[src/rtl/mem_arbiter_pkg.sv]
// mem_arbiter_pkg: shared types and constants for the two-port memory arbiter.
//   state_t          - sequencer states (IDLE, LO, HI, RESP)
//   REQ_FETCH/REQ_LSU - requester index constants
//   DEF_ADDR_W/DEF_DATA_W - default byte-address and byte widths
package mem_arbiter_pkg;
    localparam int DEF_ADDR_W = 6;
    localparam int DEF_DATA_W = 8;

    localparam int REQ_FETCH = 0;
    localparam int REQ_LSU   = 1;

    typedef enum logic [1:0] {IDLE, LO, HI, RESP} state_t;
endpackage

[src/rtl/mem_arbiter_if.sv]
// mem_arbiter_if: requester handshake plus memory port bundle.
//   req_valid/req_we/req_addr/req_wdata - per-requester request (index 0 fetch, 1 LSU)
//   req_ready                            - combinational grant
//   rsp_done/rsp_rdata                   - completion pulse and held read word
//   mem_we/mem_addr/mem_data/mem_out     - byte-wide memory port
// Modports: slave = arbiter side, master = requesters + memory side.
interface mem_arbiter_if
    import mem_arbiter_pkg::*;
#(
    parameter int ADDR_W = DEF_ADDR_W,
    parameter int DATA_W = DEF_DATA_W
);
    logic [1:0]                   req_valid;
    logic [1:0]                   req_we;
    logic [1:0][ADDR_W-1:0]       req_addr;
    logic [1:0][2*DATA_W-1:0]     req_wdata;
    logic [1:0]                   req_ready;
    logic [1:0]                   rsp_done;
    logic [1:0][2*DATA_W-1:0]     rsp_rdata;
    logic                         mem_we;
    logic [ADDR_W-1:0]            mem_addr;
    logic [DATA_W-1:0]            mem_data;
    logic [DATA_W-1:0]            mem_out;

    modport slave (
        input  req_valid, req_we, req_addr, req_wdata, mem_out,
        output req_ready, rsp_done, rsp_rdata, mem_we, mem_addr, mem_data
    );

    modport master (
        output req_valid, req_we, req_addr, req_wdata, mem_out,
        input  req_ready, rsp_done, rsp_rdata, mem_we, mem_addr, mem_data
    );
endinterface

[src/rtl/mem_arbiter_rr_arb2.sv]
// rr_arb2: two-way grant picker.
//   en  - arbiter may grant this cycle
//   req - request vector
//   gnt - one-hot grant (zero when en is low or no request)
// Default: round-robin with a one-bit preferred-requester pointer that moves
// to the loser after every grant. With MEM_ARBITER_FIXED_PRIO_EN defined,
// requester 0 always wins and the pointer (and its clock/reset) disappears.
module rr_arb2 (
`ifndef MEM_ARBITER_FIXED_PRIO_EN
    input  logic       clk,
    input  logic       rst,
`endif
    input  logic       en,
    input  logic [1:0] req,
    output logic [1:0] gnt
);
`ifdef MEM_ARBITER_FIXED_PRIO_EN
    always_comb begin
        gnt = 2'b00;
        if (en) begin
            if (req[0])      gnt = 2'b01;
            else if (req[1]) gnt = 2'b10;
        end
    end
`else
    logic ptr_q, ptr_d;

    always_comb begin
        gnt   = 2'b00;
        ptr_d = ptr_q;
        if (en) begin
            if (req == 2'b11) gnt = ptr_q ? 2'b10 : 2'b01;
            else              gnt = req;
            // Point at whichever requester did not get this grant.
            if (|req) ptr_d = gnt[0];
        end
    end

    always_ff @(posedge clk or posedge rst) begin
        if (rst) ptr_q <= 1'b0;
        else     ptr_q <= ptr_d;
    end
`endif
endmodule

[src/rtl/mem_arbiter.sv]
// mem_arbiter: shares a byte-wide memory between fetch (0) and LSU (1).
// Each 16-bit little-endian word access takes IDLE(accept) -> LO -> HI -> RESP.
//   clk  - rising-edge clock shared with the memory
//   rst  - asynchronous active-high reset
//   bus  - mem_arbiter_if.slave: request/response handshake and memory port
// Optional: MEM_ARBITER_FIXED_PRIO_EN selects fixed priority (requester 0 wins).
module mem_arbiter
    import mem_arbiter_pkg::*;
#(
    parameter int ADDR_W = DEF_ADDR_W,
    parameter int DATA_W = DEF_DATA_W
) (
    input logic          clk,
    input logic          rst,
    mem_arbiter_if.slave bus
);
    state_t                    state_q, state_d;
    logic                      we_q, we_d;
    logic [ADDR_W-1:0]         addr_q, addr_d;
    logic [2*DATA_W-1:0]       wdata_q, wdata_d;
    logic                      win_q, win_d;
    logic [DATA_W-1:0]         rlo_q, rlo_d;
    logic [1:0][2*DATA_W-1:0]  rdata_q, rdata_d;

    logic [1:0]                gnt;
    logic                      arb_en;
    logic                      mem_we;
    logic [ADDR_W-1:0]         mem_addr;
    logic [DATA_W-1:0]         mem_data;
    logic [1:0]                rsp_done;

    // Grants only in IDLE; rst gating keeps req_ready low while reset is held.
    assign arb_en = (state_q == IDLE) && !rst;

    rr_arb2 u_arb (
`ifndef MEM_ARBITER_FIXED_PRIO_EN
        .clk (clk),
        .rst (rst),
`endif
        .en  (arb_en),
        .req (bus.req_valid),
        .gnt (gnt)
    );

    always_comb begin
        state_d  = state_q;
        we_d     = we_q;
        addr_d   = addr_q;
        wdata_d  = wdata_q;
        win_d    = win_q;
        rlo_d    = rlo_q;
        rdata_d  = rdata_q;
        mem_we   = 1'b0;
        mem_addr = '0;
        mem_data = '0;
        rsp_done = 2'b00;
        case (state_q)
            IDLE: begin
                if (|gnt) begin
                    win_d   = gnt[REQ_LSU];
                    we_d    = bus.req_we[win_d];
                    addr_d  = bus.req_addr[win_d];
                    wdata_d = bus.req_wdata[win_d];
                    state_d = LO;
                end
            end
            LO: begin
                mem_addr = addr_q;
                if (we_q) begin
                    mem_we   = 1'b1;
                    mem_data = wdata_q[DATA_W-1:0];
                end else begin
                    rlo_d = bus.mem_out;
                end
                state_d = HI;
            end
            HI: begin
                // High byte address wraps naturally at ADDR_W bits.
                mem_addr = addr_q + ADDR_W'(1);
                if (we_q) begin
                    mem_we   = 1'b1;
                    mem_data = wdata_q[2*DATA_W-1:DATA_W];
                end else begin
                    // Publish the full word so it is valid during RESP.
                    rdata_d[win_q] = {bus.mem_out, rlo_q};
                end
                state_d = RESP;
            end
            RESP: begin
                rsp_done[win_q] = 1'b1;
                state_d         = IDLE;
            end
            default: state_d = IDLE;
        endcase
    end

    always_ff @(posedge clk or posedge rst) begin
        if (rst) begin
            state_q <= IDLE;
            we_q    <= 1'b0;
            addr_q  <= '0;
            wdata_q <= '0;
            win_q   <= 1'b0;
            rlo_q   <= '0;
            rdata_q <= '0;
        end else begin
            state_q <= state_d;
            we_q    <= we_d;
            addr_q  <= addr_d;
            wdata_q <= wdata_d;
            win_q   <= win_d;
            rlo_q   <= rlo_d;
            rdata_q <= rdata_d;
        end
    end

    assign bus.req_ready = gnt;
    assign bus.rsp_done  = rsp_done;
    assign bus.rsp_rdata = rdata_q;
    assign bus.mem_we    = mem_we;
    assign bus.mem_addr  = mem_addr;
    assign bus.mem_data  = mem_data;
endmodule
[src/flat_wrapper.sv]
// flat-port wrapper written by rule: the top's interface ports become plain ports
module mem_arbiter_flat import mem_arbiter_pkg::*;
#(
    parameter int ADDR_W = DEF_ADDR_W,
    parameter int DATA_W = DEF_DATA_W
)
  (clk, rst, bus_req_valid, bus_req_we, bus_req_addr, bus_req_wdata, bus_mem_out, bus_req_ready, bus_rsp_done, bus_rsp_rdata, bus_mem_we, bus_mem_addr, bus_mem_data);
  mem_arbiter_if #(.ADDR_W(ADDR_W), .DATA_W(DATA_W)) bus_i ();
  input logic clk;
  input logic rst;
  input wire logic [$bits(bus_i.req_valid)-1:0] bus_req_valid;
  input wire logic [$bits(bus_i.req_we)-1:0] bus_req_we;
  input wire logic [$bits(bus_i.req_addr)-1:0] bus_req_addr;
  input wire logic [$bits(bus_i.req_wdata)-1:0] bus_req_wdata;
  input wire logic [$bits(bus_i.mem_out)-1:0] bus_mem_out;
  output wire logic [$bits(bus_i.req_ready)-1:0] bus_req_ready;
  output wire logic [$bits(bus_i.rsp_done)-1:0] bus_rsp_done;
  output wire logic [$bits(bus_i.rsp_rdata)-1:0] bus_rsp_rdata;
  output wire logic [$bits(bus_i.mem_we)-1:0] bus_mem_we;
  output wire logic [$bits(bus_i.mem_addr)-1:0] bus_mem_addr;
  output wire logic [$bits(bus_i.mem_data)-1:0] bus_mem_data;
  assign bus_i.req_valid = bus_req_valid;
  assign bus_i.req_we = bus_req_we;
  assign bus_i.req_addr = bus_req_addr;
  assign bus_i.req_wdata = bus_req_wdata;
  assign bus_i.mem_out = bus_mem_out;
  assign bus_req_ready = bus_i.req_ready;
  assign bus_rsp_done = bus_i.rsp_done;
  assign bus_rsp_rdata = bus_i.rsp_rdata;
  assign bus_mem_we = bus_i.mem_we;
  assign bus_mem_addr = bus_i.mem_addr;
  assign bus_mem_data = bus_i.mem_data;
  mem_arbiter #(.ADDR_W(ADDR_W), .DATA_W(DATA_W)) u_core (.clk(clk), .rst(rst), .bus(bus_i));
endmodule
[config.mk]
export PLATFORM = asap7
export DESIGN_NAME = mem_arbiter_flat
export DESIGN_NICKNAME = d
export VERILOG_FILES = /design/src/rtl/mem_arbiter_pkg.sv /design/src/rtl/mem_arbiter_if.sv /design/src/rtl/mem_arbiter_rr_arb2.sv /design/src/rtl/mem_arbiter.sv /design/src/flat_wrapper.sv
export SDC_FILE = /design/constraint.sdc
export NUM_CORES = 1
export LEC_CHECK = 0
export BUFFER_PORTS_ARGS = -buffer_cell BUFx2_ASAP7_75t_R
export CAP_MARGIN = 5
export CORE_UTILIZATION = 45
export CORNER = TC
export DETAILED_ROUTE_END_ITERATION = 6
export PLACE_DENSITY = 0.71
export SETUP_SLACK_MARGIN = 40.0
export SLEW_MARGIN = 15
export SYNTH_ARGS = -nofsm -noshare
export SYNTH_HDL_FRONTEND = slang
export SYNTH_SLANG_ARGS = --single-unit
export TNS_END_PERCENT = 5
[constraint.sdc]
# times in ps, capacitances in fF
create_clock -name clk -period 390 [get_ports clk]
set_input_delay 58.5 -clock clk [delete_from_list [all_inputs] [get_ports clk]]
set_output_delay 58.5 -clock clk [all_outputs]
set_load 2 [all_outputs]
; Word-level counts from Yosys, hierarchy flattened
; Cells that the tools add are included.
[word_totals]
wordCells = 53
output_inout_bits = 51
in_bits = 58
ff_bits = 67
[op_classes]
addsub = 1
n_mux = 23
reduce_logical = 11
n_lt_le_gt_ge = 3
n_eq_ne = 5
bitwise = 1
[ops]
columns = cell, n
row1 = $mux 16, 3
row2 = $bwmux 32, 1
row3 = $demux 16 s1, 1
row4 = $mux 8, 2
row5 = $pmux 8 s2, 1
row6 = $mux 6, 2
row7 = $pmux 6 s2, 1
row8 = $mux 2, 5
row9 = $pmux 2 s4, 1
row10 = $reduce_and 2->1, 4
row11 = $add 6x1->6 const B, 1
row12 = $eq 2x2->1 const B, 3
row13 = $reduce_or 2->1, 3
row14 = $mux 1, 5
row15 = $lt 1x2->1 const B, 2
row16 = $eq 2x1->1 const B, 1
row17 = $logic_and 1x1->1, 2
row18 = $logic_not 2->1, 1
row19 = $ne 2x2->1 const B, 1
row20 = $demux 1 s1, 1
row21 = $ge 1x1->1 const B, 1
row22 = $logic_not 1->1, 1
row23 = $not 1->1, 1

; Depth between registers and ports, before layout
[depth]
word_depth = 6
depth_mapped = 6
depth_no_buf = 4

; By module
; From an unflattened synthesis, not the netlist that was laid out.
[hier_totals]
hier_cells = 399
area_unflattened_um2 = 55.579
[modules_own_cells]
columns = mod, instances, seq_area_each_um2, area_per_inst_um2, cells_each
row1 = mem_arbiter, 1, 25.019, 54.471, 389
row2 = rr_arb2, 1, 0.379, 1.108, 10

; Least setup slack after synthesis
; OpenSTA, ideal clock, no wires.
[synth_timing]
path_kind = in2reg
start = input port rst
end = register u_core.wdata_q[10]
slack_ps = 70.0
setup_ps = 18.9
required_time_ps = 371.1
cell_stages = 6
n_path_buf = 2
arrival_time_ps = 301.2
cell_sequence = INVx2 > AND3x1 > BUFx3 > BUFx2 > AO21x1 > AO22x2
[synth_via]
elab_chain_len = 5
elab_cells_between_ends = 7
classes_between = mux (3) / reduce/logical (4)
[synth_rtl]
columns = element, line
row1 = "start, declared", flat_wrapper.sv:10  ; input logic rst;
row2 = $logic_not 1->1 *, mem_arbiter.sv:33  ; assign arb_en = (state_q == IDLE) && !rst;
row3 = $logic_and 1x1->1 *, mem_arbiter.sv:33
row4 = $mux 2 *, mem_arbiter_rr_arb2.sv:31  ; if (en) begin
row5 = $mux 16 (not written as such) / $reduce_or 2->1 (equally long branches), "mem_arbiter.sv:63, mem_arbiter.sv:59"
row6 = $mux 16 (not written as such) / $reduce_and 2->1 (equally long branches), -
row7 = "end signal, assigned", mem_arbiter.sv:110  ; wdata_q <= wdata_d;
row8 = "end, declared", mem_arbiter.sv:20  ; logic [2*DATA_W-1:0] wdata_q, wdata_d;
; Every way passes the cells marked *; elsewhere a longest branch is shown, timed or not. The select of a mux whose other input is x is not followed.
; A chain may end at the register's enable or synchronous reset.

; Final worst setup path
[layout_timing]
start = register u_core.addr_q[0]
end = output port bus_mem_addr[5]
[layout_via]
elab_chain_len = 2
[layout_rtl]
columns = element, line
row1 = "start, declared", mem_arbiter.sv:19  ; logic [ADDR_W-1:0] addr_q, addr_d;
row2 = "start signal, assigned", mem_arbiter.sv:109  ; addr_q <= addr_d;
row3 = $add 6x1->6, mem_arbiter.sv:79  ; mem_addr = addr_q + ADDR_W'(1);
row4 = $pmux 6 s2, mem_arbiter.sv:57  ; case (state_q)
row5 = "end, declared", flat_wrapper.sv:20  ; output wire logic [$bits(bus_i.mem_addr)-1:0] bus_mem_addr;
; Every way passes these cells.

==> results.py <==
metrics = {
    "timing": {
        "drv_slew": 0,
        "setup_violations": 0,
        "fin_crit_ps": 336,
        "timing.final.ws_setup_ps": 53.5,
        "max_freq_mhz": 2970,
        "rsz0062_at_grt": "yes",
        "finalSetupTns_ps": 0,
        "slew_headroom": 0.477,
        "fin_skew_ps": 3.96,
        "fin_crit_sh": 0.863,
        "worstMarginPinSlew_ps": 167,
        "hold_violations": 0,
    },
    "cells_and_area": {
        "fillCellCount": 643,
        "syn_to_final_growth_pct": 26.5,
        "layout-drive-gt1-share": 0.484,
        "fin_cells": 611,
        "n_antenna_cell": 0,
        "final_common_cell": "BUFx2",
        "fin_area_um2": 65.1,
        "final_cell_mix": "109 x BUFx2, 67 x DFFASRHQNx1, 67 x TIEHIx1",
        "nets": 586,
    },
    "floorplanning": {
        "start_util": 0.460,
        "die_area_um2": 161,
        "die_y_um": 12.7,
        "die_x_um": 12.7,
        "ios": 109,
        "core_region_area_um2": 112,
        "placementRows": 39,
    },
    "logic_synthesis": {
        "syn_avg_cell_area_um2": 0.145,
        "ys.flop_type": "DFFASRHQNx1",
        "synthCells": 355,
        "async_flop_share": 1.00,
        "synth-seq-area-share": 0.493,
        "yosysUniqueCellTypes": 29,
        "syn_area_um2": 51.5,
        "ys_ff_latch": 67,
        "ys.warnings.count": 1,
    },
    "grt": {
        "grt_util_m4": 0.0388,
        "grt_pass1_vias": 3701,
        "grt_pass1_wl_mm": 1.72,
        "overflow": 0,
        "grt.m3_usage": 0.159,
        "gr-usage-all-layers": 0.0825,
        "grt_max_degree": 52,
        "grt_busiest_layer": "M2",
        "grt_use_m2": 0.175,
    },
    "clock_tree": {
        "cts_buffer_depth": 2,
        "cts-resized-gates": 0,
        "htree_levels": 3,
        "worstSkewPairLatency_ps": 62,
        "cts_tree": "built",
        "clk_pin_slew_ps": 22,
        "cts-root-buf": "BUFx4",
        "clkSinkCount": 67,
        "hold_buffers": 0,
        "cts_buffers": 9,
    },
    "setup_path": {
        "reg2reg_from": "u_core.we_q",
        "r2r-end": "u_core.rlo_q[4]",
        "worst-path-buf-inv": 1,
        "path_class": "flop to primary output",
        "cpPeakStageDelay_ps": 63,
        "crit_family": "simple AND/OR/NAND/NOR gates",
        "startpoint_type": "flop",
        "crit_path_max_fanout": 3,
        "path_cells": "OR3x1, OR4x1, XNOR2x2, AND2x2, BUFx2",
        "cp.arrival_ps": 278,
        "rrSetupSlack_ps": 111,
        "rr_worst_depth": 4,
        "required_ps": 332,
        "worst_path_max_delay_cell": "DFFASRHQNx1",
        "cp-end-kind": "primary output",
    },
    "run_status": {
        "status": "completed",
    },
    "placement": {
        "placed_area_um2": 62.8,
        "portBuffers": 108,
        "dp.cells": 589,
        "place_hpwl_um": 775,
        "dp_slack_ps": 92.8,
        "globalplace.congestion": 0.510,
    },
    "flow_run": {
        "cap_violations": 0,
    },
    "route": {
        "wl_per_cell_um": 1.76,
        "ant_nets": 0,
        "num_vias": 3853,
        "dr.pass1.iters": 4,
        "route.detailed.drc": 0,
        "vias_per_cell": 6.31,
        "wl_mm": 1.08,
        "drt_iter0_markers": 45,
    },
    "worst_hold_path": {
        "min_path_type": "input pin to async pin",
    },
    "pwr": {
        "leakage_nw": 45.4,
        "power.density_mw_per_mm2": 16700,
        "vdd_drop_max_v": 0.00681,
    },
}
-- where the power goes --
group	switching [mW]	internal [mW]
Combinational	0.261	0.276
Sequential	0.0526	0.347
Clock	0.0726	0.0768
Total	0.387	0.700
-- metal layers --
layer	up-vias	wire, µm
M7	-	0
M6	0	0
M5	0	46
M4	62	126
M3	243	514
M2	2100	391
M1	1448	-
-- area by class of cell --
type,instances,area [µm²],area share
Clock buffer,13,1.57,0.0242
Clock inverter,3,0.219,0.00336
Inverter,61,2.71,0.0416
Multi-Input combinational cell,204,21.3,0.326
Sequential cell,67,25.4,0.390
Tap cell,78,2.27,0.0349
Tie cell,67,2.93,0.0450
Timing Repair Buffer,118,8.75,0.134
-- metrics by stage --
step / total power, mW / hold WS (ps) / util
final: 1.09 / 10.9 / 0.581
after global routing: 1.13 / 9.74 / 0.581
after CTS: 1.09 / 11.1 / 0.580
after detailed placement: 0.935 / 65.3 / 0.561
after global placement: 0.928 / 64.8 / 0.561
after floorplan: 0.832 / 63.6 / -
-- registers in the layout, summed over array words and instances, names as in the netlist --
name,count
u_core.we_q,1
u_core.addr_q,6
u_core.u_arb.ptr_q,1
u_core.rlo_q,8
u_core.win_q,1
u_core.bus.rsp_rdata,32
u_core.state_q,2
u_core.wdata_q,16
-- cells in the mapped netlist, types with 2 or more instances --
library cell,n,share of area
AND2x2,21,0.036
AND3x1,5,0.0085
AO21x1,28,0.048
AO22x1,13,0.033
AO22x2,20,0.057
AOI21x1,10,0.023
BUFx2,10,0.014
BUFx3,6,0.010
BUFx4f,2,0.0045
BUFx6f,4,0.011
DFFASRHQNx1,67,0.49
INVx1,59,0.050
NAND2x1,17,0.029
OA21x2,57,0.11
OR2x2,17,0.029
OR3x1,4,0.0068
OR4x1,2,0.0040
XNOR2x2,2,0.0062
-- kinds of logic (layout without fill, tap and decap cells) --
group | Yosys count | after routing | share of synthesized area
AO/OA/AOI/OAI | 131 | 131 | 0.280
XOR/XNOR | 3 | 3 | 0.00935
buffers and inverters | 83 | 195 | 0.0929
other | 1 | 67 | 0.000850
flip-flops | 67 | 67 | 0.493
AND/OR/NAND/NOR | 70 | 70 | 0.124
-- timing repair --
action | in CTS | in global routing
endpoints found under the hold margin | 0 | 0
pin swaps | 0 | 1
setup buffers | 4 | 2
endpoints found under the setup margin | 11 | 2
-- worst max path at each step --
stage	slack (ps)	cells past startpoint	start	to
after floorplan	70	6	rst	u_core.wdata_q[10]
after global placement	99	5	u_core.state_q[1]	bus_mem_addr[4]
after detailed placement	93	5	u_core.state_q[1]	bus_mem_addr[4]
after CTS	39	5	u_core.addr_q[1]	bus_mem_addr[5]
after global routing	40	5	u_core.state_q[0]	bus_mem_addr[4]
final	54	5	u_core.addr_q[0]	bus_mem_addr[5]
No activity file was read; power rests on OpenSTA's default activity.
